**src/rtl/censor_word_hasher_if.sv**
```systemverilog
// censor_word_hasher_if: byte stream, bloom filter and result signals of the word hasher
interface censor_word_hasher_if #(parameter int LEN_W = 6);
    logic             mode_learn;
    logic [7:0]       s_data;
    logic             s_valid;
    logic             s_ready;
    logic             s_last;
    logic             bf_enable;
    logic             bf_write;
    logic             bf_check;
    logic [7:0]       bf_hash1;
    logic [7:0]       bf_hash2;
    logic             bf_word_detected;
    logic             res_valid;
    logic             res_ready;
    logic             res_hit;
    logic [LEN_W-1:0] res_len;
    modport slave (
        input  mode_learn, s_data, s_valid, s_last, bf_word_detected, res_ready,
        output s_ready, bf_enable, bf_write, bf_check, bf_hash1, bf_hash2, res_valid, res_hit, res_len
    );
    modport master (
        output mode_learn, s_data, s_valid, s_last, bf_word_detected, res_ready,
        input  s_ready, bf_enable, bf_write, bf_check, bf_hash1, bf_hash2, res_valid, res_hit, res_len
    );
endinterface

```
**src/rtl/censor_word_hasher.sv**
```systemverilog
// censor_word_hasher: splits a byte stream into words, hashes each word and drives bloom filter write/check
module censor_word_hasher #(
    parameter logic [7:0] DELIM   = 8'h20,
    parameter logic [7:0] H1_INIT = 8'h00,
    parameter logic [7:0] H2_INIT = 8'h5A,
    parameter int         LEN_W   = 6
) (
    input logic clock,
    input logic reset,
    censor_word_hasher_if.slave bus
);
    typedef enum logic [1:0] {ACCUM, ISSUE, SAMPLE, REPORT} state_t;
    state_t           state;
    logic [7:0]       h1, h2, h1_next, h2_next;
    logic [LEN_W-1:0] len, len_next;
    logic             accept, is_delim, word_end;
    always_comb begin
        accept   = bus.s_valid && bus.s_ready && state == ACCUM;
        is_delim = bus.s_data == DELIM;
        word_end = accept && (is_delim || bus.s_last);
        h1_next  = is_delim ? h1 : {h1[6:0], h1[7]} ^ bus.s_data;
        h2_next  = is_delim ? h2 : {h2[2:0], 5'd0} - h2 + bus.s_data;
        len_next = (is_delim || &len) ? len : len + LEN_W'(1);
    end
    always_ff @(posedge clock) begin
        if (reset) begin
            state         <= ACCUM;
            h1            <= H1_INIT;
            h2            <= H2_INIT;
            len           <= '0;
            bus.s_ready   <= 1'b0;
            bus.bf_enable <= 1'b0;
            bus.bf_write  <= 1'b0;
            bus.bf_check  <= 1'b0;
            bus.bf_hash1  <= '0;
            bus.bf_hash2  <= '0;
            bus.res_valid <= 1'b0;
            bus.res_hit   <= 1'b0;
            bus.res_len   <= '0;
        end else begin
            case (state)
                ACCUM: begin
                    bus.s_ready <= 1'b1;
                    if (word_end) begin
                        h1  <= H1_INIT;
                        h2  <= H2_INIT;
                        len <= '0;
                        // empty words (repeated delimiters) never reach the filter
                        if (len_next != '0) begin
                            bus.bf_hash1  <= h1_next;
                            bus.bf_hash2  <= h2_next;
                            bus.res_len   <= len_next;
                            bus.bf_enable <= 1'b1;
                            bus.bf_write  <= bus.mode_learn;
                            bus.bf_check  <= !bus.mode_learn;
                            bus.s_ready   <= 1'b0;
                            state         <= ISSUE;
                        end
                    end else if (accept) begin
                        h1  <= h1_next;
                        h2  <= h2_next;
                        len <= len_next;
                    end
                end
                ISSUE: begin
                    bus.bf_enable <= 1'b0;
                    bus.bf_write  <= 1'b0;
                    bus.bf_check  <= 1'b0;
                    bus.s_ready   <= bus.bf_write;
                    state         <= bus.bf_write ? ACCUM : SAMPLE;
                end
                SAMPLE: begin
                    bus.res_hit   <= bus.bf_word_detected;
                    bus.res_valid <= 1'b1;
                    state         <= REPORT;
                end
                REPORT: if (bus.res_ready) begin
                    bus.res_valid <= 1'b0;
                    bus.s_ready   <= 1'b1;
                    state         <= ACCUM;
                end
                default: state <= ACCUM;
            endcase
        end
    end
endmodule

```
**src/flat_wrapper.sv**
```systemverilog
// flat-port wrapper written by rule: the top's interface ports become plain ports
module censor_word_hasher_flat 
#(
    parameter logic [7:0] DELIM   = 8'h20,
    parameter logic [7:0] H1_INIT = 8'h00,
    parameter logic [7:0] H2_INIT = 8'h5A,
    parameter int         LEN_W   = 6
)
  (clock, reset, bus_mode_learn, bus_s_data, bus_s_valid, bus_s_last, bus_bf_word_detected, bus_res_ready, bus_s_ready, bus_bf_enable, bus_bf_write, bus_bf_check, bus_bf_hash1, bus_bf_hash2, bus_res_valid, bus_res_hit, bus_res_len);
  censor_word_hasher_if #(.LEN_W(LEN_W)) bus_i ();
  input logic clock;
  input logic reset;
  input wire logic [$bits(bus_i.mode_learn)-1:0] bus_mode_learn;
  input wire logic [$bits(bus_i.s_data)-1:0] bus_s_data;
  input wire logic [$bits(bus_i.s_valid)-1:0] bus_s_valid;
  input wire logic [$bits(bus_i.s_last)-1:0] bus_s_last;
  input wire logic [$bits(bus_i.bf_word_detected)-1:0] bus_bf_word_detected;
  input wire logic [$bits(bus_i.res_ready)-1:0] bus_res_ready;
  output wire logic [$bits(bus_i.s_ready)-1:0] bus_s_ready;
  output wire logic [$bits(bus_i.bf_enable)-1:0] bus_bf_enable;
  output wire logic [$bits(bus_i.bf_write)-1:0] bus_bf_write;
  output wire logic [$bits(bus_i.bf_check)-1:0] bus_bf_check;
  output wire logic [$bits(bus_i.bf_hash1)-1:0] bus_bf_hash1;
  output wire logic [$bits(bus_i.bf_hash2)-1:0] bus_bf_hash2;
  output wire logic [$bits(bus_i.res_valid)-1:0] bus_res_valid;
  output wire logic [$bits(bus_i.res_hit)-1:0] bus_res_hit;
  output wire logic [$bits(bus_i.res_len)-1:0] bus_res_len;
  assign bus_i.mode_learn = bus_mode_learn;
  assign bus_i.s_data = bus_s_data;
  assign bus_i.s_valid = bus_s_valid;
  assign bus_i.s_last = bus_s_last;
  assign bus_i.bf_word_detected = bus_bf_word_detected;
  assign bus_i.res_ready = bus_res_ready;
  assign bus_s_ready = bus_i.s_ready;
  assign bus_bf_enable = bus_i.bf_enable;
  assign bus_bf_write = bus_i.bf_write;
  assign bus_bf_check = bus_i.bf_check;
  assign bus_bf_hash1 = bus_i.bf_hash1;
  assign bus_bf_hash2 = bus_i.bf_hash2;
  assign bus_res_valid = bus_i.res_valid;
  assign bus_res_hit = bus_i.res_hit;
  assign bus_res_len = bus_i.res_len;
  censor_word_hasher #(.DELIM(DELIM), .H1_INIT(H1_INIT), .H2_INIT(H2_INIT), .LEN_W(LEN_W)) u_core (.clock(clock), .reset(reset), .bus(bus_i));
endmodule
```
**config.mk**
```make
export PLATFORM = ihp-sg13g2
export DESIGN_NAME = censor_word_hasher_flat
export DESIGN_NICKNAME = d
export VERILOG_FILES = /design/src/rtl/censor_word_hasher_if.sv /design/src/rtl/censor_word_hasher.sv /design/src/flat_wrapper.sv
export SDC_FILE = /design/constraint.sdc
export NUM_CORES = 1
export LEC_CHECK = 0
export BUFFER_PORTS_ARGS = -buffer_cell sg13g2_buf_2
export CAP_MARGIN = 0
export CELL_PAD_IN_SITES_DETAIL_PLACEMENT = 1
export CELL_PAD_IN_SITES_GLOBAL_PLACEMENT = 1
export CORE_MARGIN = 18
export CORE_UTILIZATION = 47
export CTS_BUF_LIST = sg13g2_buf_4 sg13g2_buf_8
export DETAILED_ROUTE_END_ITERATION = 7
export PLACE_DENSITY_LB_ADDON = 0.1
export SYNTH_ARGS = -nofsm -noshare
export SYNTH_HDL_FRONTEND = slang
export SYNTH_SLANG_ARGS = --single-unit
```
**constraint.sdc**
```tcl
create_clock -name clock -period 1.8 [get_ports clock]
set_clock_uncertainty 0.2 [all_clocks]
set_input_delay 0.09 -clock clock [delete_from_list [all_inputs] [get_ports clock]]
set_output_delay 0.09 -clock clock [all_outputs]
set_load 0.01 [all_outputs]
```
==> results.json, run 1 <==
{
  "status": "completed",
  "drt_wl_total_um": 11600,
  "die_w_um": 143,
  "worstSkewPairLatency_ps": 240,
  "cp.required_ps": 1700,
  "wl_metal3_um": 4730,
  "ys_ff_latch": 52,
  "regToRegSetupSlack_ps": 120,
  "antenna_found_initial": 0,
  "htree_levels": 3,
  "cp_slowest_stage_delay_ps": 360,
  "synth_simple_gate_area_frac": 0.234,
  "dieHeight_um": 143,
  "clock_path_buffers": 2,
  "dr.pass1.iters": 4,
  "grt_pass1_vias": 2919,
  "synthMuxAreaShare": 0.0405,
  "synth-compound-area-share": 0.137,
  "cp-start-kind": "input pin",
  "fanout_violations": 0,
  "cap_violations": 0,
  "drtIter0Drc": 118,
  "endpoint_kind": "flip-flop",
  "syn_area_um2": 5380,
  "drive_gt1_frac": 0.147,
  "port_buffers": 42,
  "place.gp.congestion": 0.488,
  "setup_viol": 0,
  "crit_type": "in -> reg",
  "drc": 0,
  "synth_area_per_cell_um2": 15.6,
  "overflow": 0,
  "grt_max_degree": 9,
  "vdd_ir_drop_max_v": 0.00521,
  "crit_buf_inv": 3,
  "setup_ws_ps": 75.4,
  "fp-row-count": 28,
  "cts_made_buffers": 9,
  "cp_top_family": "buffers and inverters",
  "final_nets": 495,
  "dr_total_vias": 2711,
  "dieArea_um2": 20500,
  "cts_tree": "built",
  "synthCells": 346,
  "yosysSeqAreaShare": 0.473,
  "p_leak_nw": 272,
  "layout_min_cycle_time_ps": 1720,
  "grt_pass1_wl_um": 18800,
  "power_density_nw_per_um2": 371,
  "final_hold_viol_count": 0,
  "dp_hpwl_um": 8950,
  "worst-path-max-fanout": 5,
  "route.metal4.wl_um": 283,
  "finalCritPeriodShare": 0.958,
  "synth_xor_xnor_area_share": 0.0674,
  "ys_types": 34,
  "synth_comb_area_leader": "simple AND/OR/NAND/NOR gates",
  "cpMaxStageDelayCell": "dlygate4sd3_1",
  "ios": 43,
  "cts-root-buf": "buf_4",
  "hold_class": "in -> reg",
  "core_area_um2": 11300,
  "place_ws_ps": 109,
  "ys_warn_count": 1,
  "timing.fmax_ghz": 0.580,
  "grt.total_usage": 0.0810,
  "stdcell_count": 482,
  "max_slew_margin": 0.911,
  "synthToLayoutAreaGrowth_pct": 23.5,
  "crit_chain": "dlygate4sd3_1, buf_2, nor2b_1, a221oi_1, buf_2, o21ai_1, nand3_1, nand3_1, nand4_1, xnor2_1, o21ai_1",
  "routedLengthmetal2_um": 6590,
  "place_area_um2": 6220,
  "tightest_slew_ps": 224,
  "clkTransAtPathRegs_ps": 50,
  "worstPathArrival_ps": 1630,
  "viasPerCell": 5.62,
  "antenna_cells": 0,
  "place_inst": 452,
  "start_util": 0.477,
  "slew_viol_final": 0,
  "numClockSinks": 52,
  "final_area_um2": 6640,
  "ant_nets": 0,
  "nWellTaps": 0,
  "routedWlPerCell_um": 24.1
}
## cells by family (layout without fill, tap and decap cells)
| logic type | Yosys count | in the layout |
|---|---|---|
| other | 1 | 52 |
| multiplexers | 12 | 12 |
| AND/OR/NAND/NOR | 146 | 146 |
| AO/OA/AOI/OAI | 75 | 75 |
| buffers and inverters | 35 | 120 |
| XOR/XNOR | 25 | 25 |
| flip-flops | 52 | 52 |
## per-layer routing
| layer | up-vias | share of wire | global-route usage |
|---|---|---|---|
| Metal4 | 0 | 0.024 | 0.00207 |
| Metal3 | 46 | 0.41 | 0.121 |
| Metal1 | 1441 | - | - |
| Metal2 | 1224 | 0.57 | 0.212 |
| Metal5 | - | 0 | 0 |
## layout make-up
class	instances	area, µm²
Timing Repair Buffer	91	884
Tie cell	52	377
Clock inverter	4	21.8
Clock buffer	9	131
Sequential cell	52	2550
Fill cell	789	4630
Multi-Input combinational cell	258	2590
Inverter	16	88.9
## tightest hold or removal path, delay by kind of cell
family | cells | cell delay, ps
compound gates | 1 | 100
simple gates | 2 | 230
buf+inv | 1 | 60
## registers in the layout, indices dropped and copies added, names as in the netlist
register and flops:
u_core.bus.bf_hash2 8, u_core.bus.s_ready 1, u_core.len 6, u_core.bus.res_valid 1
u_core.h1 8, u_core.bus.bf_check 1, u_core.h2 8, u_core.bus.bf_enable 1
u_core.bus.res_len 6, u_core.state 2, u_core.bus.res_hit 1, u_core.bus.bf_write 1
u_core.bus.bf_hash1 8
## power by group
| part | internal (mW) | switching (mW) |
|---|---|---|
| Clock | 0.192 | 0.268 |
| Combinational | 0.152 | 0.198 |
| Sequential | 1.62 | 0.0294 |
| Total | 1.97 | 0.495 |
## Yosys cell counts, drive strengths merged
cell | instances | area share
and4 | 2 | 0.0054
tiehi | 1 | 0.0013
nand2 | 38 | 0.051
nor2b | 10 | 0.018
and3 | 1 | 0.0024
nor4 | 5 | 0.012
a21oi | 27 | 0.046
xor2 | 13 | 0.035
o21ai | 23 | 0.039
buf | 19 | 0.030
mux2 | 12 | 0.040
inv | 16 | 0.016
dfrbpq | 52 | 0.47
or4 | 1 | 0.0027
nor3 | 12 | 0.022
a21o | 5 | 0.012
nand4 | 4 | 0.0081
nand3b | 4 | 0.0094
xnor2 | 12 | 0.032
or2 | 4 | 0.0071
a22oi | 19 | 0.038
nand2b | 7 | 0.013
nor2 | 44 | 0.060
a221oi | 1 | 0.0027
and2 | 2 | 0.0034
nand3 | 12 | 0.020
## metrics by stage
stage / setup TNS, ps / total power [mW] / hold slack [ps] / utilization
after global routing: -51.2 / 2.57 / 91.1 / 0.589
after global placement: 0 / 1.99 / 82.0 / 0.551
after floorplan: 0 / 1.88 / 18.4 / -
final: 0 / 2.46 / 76.7 / 0.589
after CTS: 0 / 2.47 / 80.6 / 0.584
after detailed placement: 0 / 2.00 / 85.4 / 0.551
## worst paths after layout
path / from / endpoint / cells past startpoint
setup / recovery: bus_s_data[1] / u_core.h2[7]$_SDFFE_PP0P_ / 11
hold / removal: bus_s_valid / u_core.bus.res_len[0]$_SDFFE_PP0P_ / 4
setup reg to reg: u_core.h2[1]$_SDFFE_PP1P_ / u_core.h2[7]$_SDFFE_PP0P_ / 9
hold reg to reg: u_core.bus.res_len[4]$_SDFFE_PP0P_ / u_core.bus.res_len[4]$_SDFFE_PP0P_ / 2
## layout by cell type, fill, tap and decap left out, types with 9 or more instances in the layout
cell type	synthesis	final
buf_1	14	26
xnor2_1	12	12
tiehi	1	52
dlygate4sd3_1	0	13
buf_2	4	50
mux2_1	12	12
o21ai_1	23	23
nand2_1	38	38
inv_1	16	19
nor3_1	11	11
dfrbpq_1	52	51
buf_4	0	11
nor2_1	43	42
a21oi_1	27	27
a22oi_1	19	19
nor2b_1	9	9
xor2_1	13	13
nand3_1	12	12
## timing repair
| action | CTS | global route |
|---|---|---|
| setup endpoints to repair | 0 | 19 |
| gates resized for setup | 0 | 8 |
| setup buffers | 0 | 4 |
| endpoints found under the hold margin | 21 | 0 |
| hold buffers | 13 | 0 |
Note: power is estimated with default switching activity, not from simulation.
==> run 2: changes to the inputs <==
--- a/config.mk
+++ b/config.mk
@@ -7,13 +7,11 @@
 export LEC_CHECK = 0
 export BUFFER_PORTS_ARGS = -buffer_cell sg13g2_buf_2
 export CAP_MARGIN = 0
-export CELL_PAD_IN_SITES_DETAIL_PLACEMENT = 1
-export CELL_PAD_IN_SITES_GLOBAL_PLACEMENT = 1
 export CORE_MARGIN = 18
-export CORE_UTILIZATION = 47
+export CORE_UTILIZATION = 50
 export CTS_BUF_LIST = sg13g2_buf_4 sg13g2_buf_8
 export DETAILED_ROUTE_END_ITERATION = 7
-export PLACE_DENSITY_LB_ADDON = 0.1
+export PLACE_DENSITY = 0.72
 export SYNTH_ARGS = -nofsm -noshare
 export SYNTH_HDL_FRONTEND = slang
 export SYNTH_SLANG_ARGS = --single-unit
==> run 2 against run 1 <==
Against the previous run:
- register-to-register slack got worse by 20 ps
- maximum frequency decreased by 0.49%
- flip-flop and latch count unchanged
- combinational power decreased by 2%
- sequential power about the same
- cell count increased by 0.41%
- clock-buffer cell count unchanged
- core utilization increased by 4.1 points
- worst setup slack got worse by 8.5 ps
- global-route usage decreased by 0.67 points
==> results.json, run 2 (synthesized netlist as in run 1, its figures left out) <==
{
  "status": "completed",
  "p_leak_nw": 271,
  "routedLengthmetal2_um": 5520,
  "grt_max_degree": 9,
  "dieArea_um2": 19500,
  "grt.total_usage": 0.0744,
  "viasPerCell": 5.53,
  "drc": 0,
  "antenna_found_initial": 0,
  "core_area_um2": 10500,
  "antenna_cells": 0,
  "route.metal4.wl_um": 301,
  "crit_chain": "dlygate4sd3_1, buf_2, nor2b_1, a221oi_1, buf_2, o21ai_1, nand3_1, nand3_1, nand4_1, xnor2_1, o21ai_1",
  "numClockSinks": 52,
  "cts-root-buf": "buf_4",
  "clock_path_buffers": 2,
  "worstPathArrival_ps": 1640,
  "fp-row-count": 27,
  "holdPathEnd": "u_core.len[0]$_SDFFE_PP0P_",
  "endpoint_kind": "flip-flop",
  "min_from": "bus_s_valid",
  "synthToLayoutAreaGrowth_pct": 23.4,
  "drtIter0Drc": 144,
  "cts_tree": "built",
  "clkTransAtPathRegs_ps": 60,
  "hold_depth": 4,
  "cp_slowest_stage_delay_ps": 360,
  "r2r_end": "u_core.bus.bf_hash2[7]$_SDFFE_PP0P_",
  "timing.fmax_ghz": 0.577,
  "cts_made_buffers": 9,
  "setup_ws_ps": 67.0,
  "dr_total_vias": 2676,
  "place.gp.congestion": 0.474,
  "max_slew_margin": 0.899,
  "ant_nets": 0,
  "setup_viol": 0,
  "fanout_violations": 0,
  "final_nets": 497,
  "port_buffers": 42,
  "dieHeight_um": 140,
  "worstSkewPairLatency_ps": 240,
  "finalCritPeriodShare": 0.963,
  "cap_violations": 0,
  "final_hold_viol_count": 0,
  "overflow": 0,
  "wl_metal3_um": 4300,
  "cp.required_ps": 1700,
  "final_area_um2": 6640,
  "crit_buf_inv": 3,
  "cp_top_family": "buffers and inverters",
  "routedWlPerCell_um": 21.0,
  "reg2regPathDepth": 9,
  "crit_type": "in -> reg",
  "ios": 43,
  "power_density_nw_per_um2": 368,
  "vdd_ir_drop_max_v": 0.00251,
  "htree_levels": 3,
  "fin_util": 0.630,
  "hold_class": "in -> reg",
  "slew_viol_final": 0,
  "tightest_slew_ps": 254,
  "die_w_um": 140,
  "start_util": 0.511,
  "drt_wl_total_um": 10200,
  "grt_pass1_wl_um": 16800,
  "dp_hpwl_um": 8030,
  "cpMaxStageDelayCell": "dlygate4sd3_1",
  "dr.pass1.iters": 4,
  "worst-path-max-fanout": 5,
  "hold_slack_ps": 65.5,
  "regToRegSetupSlack_ps": 100,
  "grt_pass1_vias": 2814,
  "cp-start-kind": "input pin",
  "layout_min_cycle_time_ps": 1730,
  "r2r_start": "u_core.h2[1]$_SDFFE_PP1P_",
  "drive_gt1_frac": 0.138,
  "place_area_um2": 6230,
  "layout_common_cells": "dfrbpq_1, tiehi, buf_2",
  "nWellTaps": 0,
  "rsz0062_at_grt": "true",
  "place_ws_ps": 130
}
## run 2: where the power goes
group | switching [mW] | internal [mW] | total (mW)
clock | 0.257 | 0.191 | 0.449
sequential | 0.0283 | 1.62 | 1.65
combinational | 0.191 | 0.151 | 0.342
total | 0.477 | 1.97 | 2.44
## run 2: what timing repair did
item	CTS	global route
hold buffers	13	0
resized for setup	0	5
endpoints found under the hold margin	28	0
setup buffers	0	3
setup endpoints to repair	0	20
## run 2: worst min-delay path: cells and delay by family
family                 cells  cell delay, ps
AOI/OAI and AO/OA          1              60
buffers and inverters      1              60
and+or+nand+nor            2             260
## run 2: metrics by stage
| step | power, mW | TNS [ps] | cells |
|---|---|---|---|
| 3_5_place_dp | 2.00 | 0 | 455 |
| 4_1_cts | 2.45 | 0 | 481 |
| 5_1_grt | 2.55 | -25.5 | 484 |
| 3_3_place_gp | 1.99 | 0 | 455 |
| 2_1_floorplan | 1.88 | 0 | 397 |
| 6_report | 2.44 | 0 | 484 |
## run 2: how the worst max path moves through the flow
stage                              startpoint                             endpoint  depth (start not counted)
floorplan           u_core.h2[0]$_SDFFE_PP0P_  u_core.bus.bf_hash2[7]$_SDFFE_PP0P_                          8
global placement    u_core.h2[1]$_SDFFE_PP1P_  u_core.bus.bf_hash2[6]$_SDFFE_PP0P_                          8
detailed placement  u_core.h2[1]$_SDFFE_PP1P_            u_core.h2[7]$_SDFFE_PP0P_                          8
CTS                             bus_s_data[0]  u_core.bus.bf_hash2[6]$_SDFFE_PP0P_                         10
global route                    bus_s_data[3]  u_core.bus.bf_hash2[6]$_SDFFE_PP0P_                         12
finish                          bus_s_data[1]  u_core.bus.bf_hash2[7]$_SDFFE_PP0P_                         11
## run 2: cell type report
| cell class | count | area (µm²) |
|---|---|---|
| Clock buffer | 9 | 131 |
| Clock inverter | 4 | 21.8 |
| Fill cell | 573 | 3890 |
| Inverter | 16 | 87.1 |
| Multi-Input combinational cell | 258 | 2590 |
| Sequential cell | 52 | 2550 |
| Tie cell | 52 | 377 |
| Timing Repair Buffer | 93 | 884 |
## run 2: routing by layer
metal | track usage | share of wire | vias up
Metal1 | - | - | 1446
Metal2 | 0.195 | 0.54 | 1172
Metal3 | 0.113 | 0.42 | 54
Metal4 | 0 | 0.030 | 4
Metal5 | 0 | 0.0051 | -
==> run 3: changes to the inputs <==
--- a/config.mk
+++ b/config.mk
@@ -12,6 +12,7 @@
 export CTS_BUF_LIST = sg13g2_buf_4 sg13g2_buf_8
 export DETAILED_ROUTE_END_ITERATION = 7
 export PLACE_DENSITY = 0.72
+export RECOVER_POWER = 25
 export SYNTH_ARGS = -nofsm -noshare
 export SYNTH_HDL_FRONTEND = slang
 export SYNTH_SLANG_ARGS = --single-unit
==> run 3 against run 2 <==
Against the previous run:
- worst setup slack got worse by 2.8 ps
- routed wire length fell by 0.26%
- combinational power decreased by 1%
- highest routed layer unchanged
- core utilization fell by 0.33 points
- design area decreased by 0.52%
- total power shrank 0.20%
- non-clock buffer count stayed put
- critical path depth is the same
- global-route usage stayed put
==> results.json, run 3 (synthesized netlist as in run 1, its figures left out) <==
{
  "status": "completed",
  "synthToLayoutAreaGrowth_pct": 22.8,
  "cp.required_ps": 1700,
  "cp_top_family": "buffers and inverters",
  "cts_tree": "built",
  "layout_common_cells": "dfrbpq_1, tiehi, buf_1",
  "max_slew_margin": 0.894,
  "fp-row-count": 27,
  "grt_pass1_wl_um": 16800,
  "slew_viol_final": 0,
  "timing.fmax_ghz": 0.576,
  "vdd_ir_drop_max_v": 0.00251,
  "routedWlPerCell_um": 21.0,
  "drtIter0Drc": 174,
  "setup_viol": 0,
  "finalCritPeriodShare": 0.964,
  "die_w_um": 140,
  "ant_nets": 0,
  "nWellTaps": 0,
  "dp_hpwl_um": 8030,
  "grt_pass1_vias": 2814,
  "hold_class": "in -> reg",
  "cp-start-kind": "input pin",
  "crit_chain": "dlygate4sd3_1, buf_2, nor2b_1, a221oi_1, buf_2, o21ai_1, nand3_1, nand3_1, nand4_1, xnor2_1, o21ai_1",
  "numClockSinks": 52,
  "crit_type": "in -> reg",
  "final_hold_viol_count": 0,
  "power_density_nw_per_um2": 369,
  "worstSkewPairLatency_ps": 240,
  "p_leak_nw": 270,
  "layout_min_cycle_time_ps": 1740,
  "worstPathArrival_ps": 1640,
  "crit_buf_inv": 3,
  "dr.pass1.iters": 4,
  "rsz0062_at_grt": "true",
  "final_nets": 497,
  "grt.total_usage": 0.0744,
  "core_area_um2": 10500,
  "dieArea_um2": 19500,
  "htree_levels": 3,
  "endpoint_kind": "flip-flop",
  "cts-root-buf": "buf_4",
  "grt_max_degree": 9,
  "tightest_slew_ps": 265,
  "antenna_found_initial": 0,
  "start_util": 0.511,
  "overflow": 0,
  "ios": 43,
  "drc": 0,
  "clock_path_buffers": 2,
  "drt_wl_total_um": 10200,
  "clkTransAtPathRegs_ps": 60,
  "cap_violations": 0,
  "dieHeight_um": 140,
  "hold_slack_ps": 58.6,
  "place.gp.congestion": 0.474,
  "power.total_mw": 2.44,
  "cpMaxStageDelayCell": "dlygate4sd3_1",
  "port_buffers": 42,
  "worst-path-max-fanout": 5,
  "fanout_violations": 0,
  "antenna_cells": 0,
  "cts_made_buffers": 9,
  "fillers": 582,
  "viasPerCell": 5.51,
  "cp_slowest_stage_delay_ps": 360,
  "dr_total_vias": 2666,
  "drive_gt1_frac": 0.0992
}
run 3: cell types whose count changed in the layout (fill, tap and decap cells not counted):
cell	before	now
buf_1	30	49
buf_2	50	31
run 3: timing repair:
action,CTS,global route
endpoints found under the hold margin,28,0
setup endpoints to repair,0,20
hold buffers,13,0
gates resized for setup,0,5
setup buffers,0,3
run 3: final timing paths:
path,startpoint,to,slack (ps),cells after the start
worst max register to register,u_core.h2[1]$_SDFFE_PP1P_,u_core.bus.bf_hash2[7]$_SDFFE_PP0P_,100,9
worst max-delay path,bus_s_data[1],u_core.bus.bf_hash2[7]$_SDFFE_PP0P_,60,11
worst min-delay path,bus_s_valid,u_core.len[0]$_SDFFE_PP0P_,60,4
worst min register to register,u_core.bus.res_len[1]$_SDFFE_PP0P_,u_core.bus.res_len[1]$_SDFFE_PP0P_,100,2
run 3: area by class of cell:
class	count	area (µm²)	share of cell area
multi-input cells	258	2590	0.392
tie cells	52	377	0.0571
inverters	16	87.1	0.0132
clock inverters	4	21.8	0.00330
flip-flops and latches	52	2550	0.386
repair buffers	93	849	0.129
clock buffers	9	131	0.0198
run 3: per-stage QoR:
| step | utilization | TNS [ps] | cell area (µm²) | setup slack (ps) | instances |
|---|---|---|---|---|---|
| 6_report | 0.627 | 0 | 6610 | 64.2 | 484 |
| 5_1_grt | 0.627 | -25.5 | 6610 | -22.4 | 484 |
| 4_1_cts | 0.626 | 0 | 6600 | 45.2 | 481 |
| 3_5_place_dp | 0.592 | 0 | 6230 | 130 | 455 |
| 3_3_place_gp | 0.592 | 0 | 6230 | 159 | 455 |
| 2_1_floorplan | - | 0 | 5750 | 248 | 397 |
run 3: power by group:
group / internal [mW] / switching [mW]
sequential: 1.62 / 0.0279
clock: 0.191 / 0.257
combinational: 0.148 / 0.191
run 3: tightest hold or removal path, stage by stage:
cell and delay [ps]:
buf_2 60, and4_1 190, nand3_1 70, a21oi_1 60
run 3: routing by layer:
| layer | track usage | vias up | wire, µm |
|---|---|---|---|
| Metal1 | - | 1444 | - |
| Metal2 | 0.195 | 1171 | 5560 |
| Metal3 | 0.113 | 47 | 4280 |
| Metal4 | 0 | 4 | 262 |
| Metal5 | 0 | - | 52 |
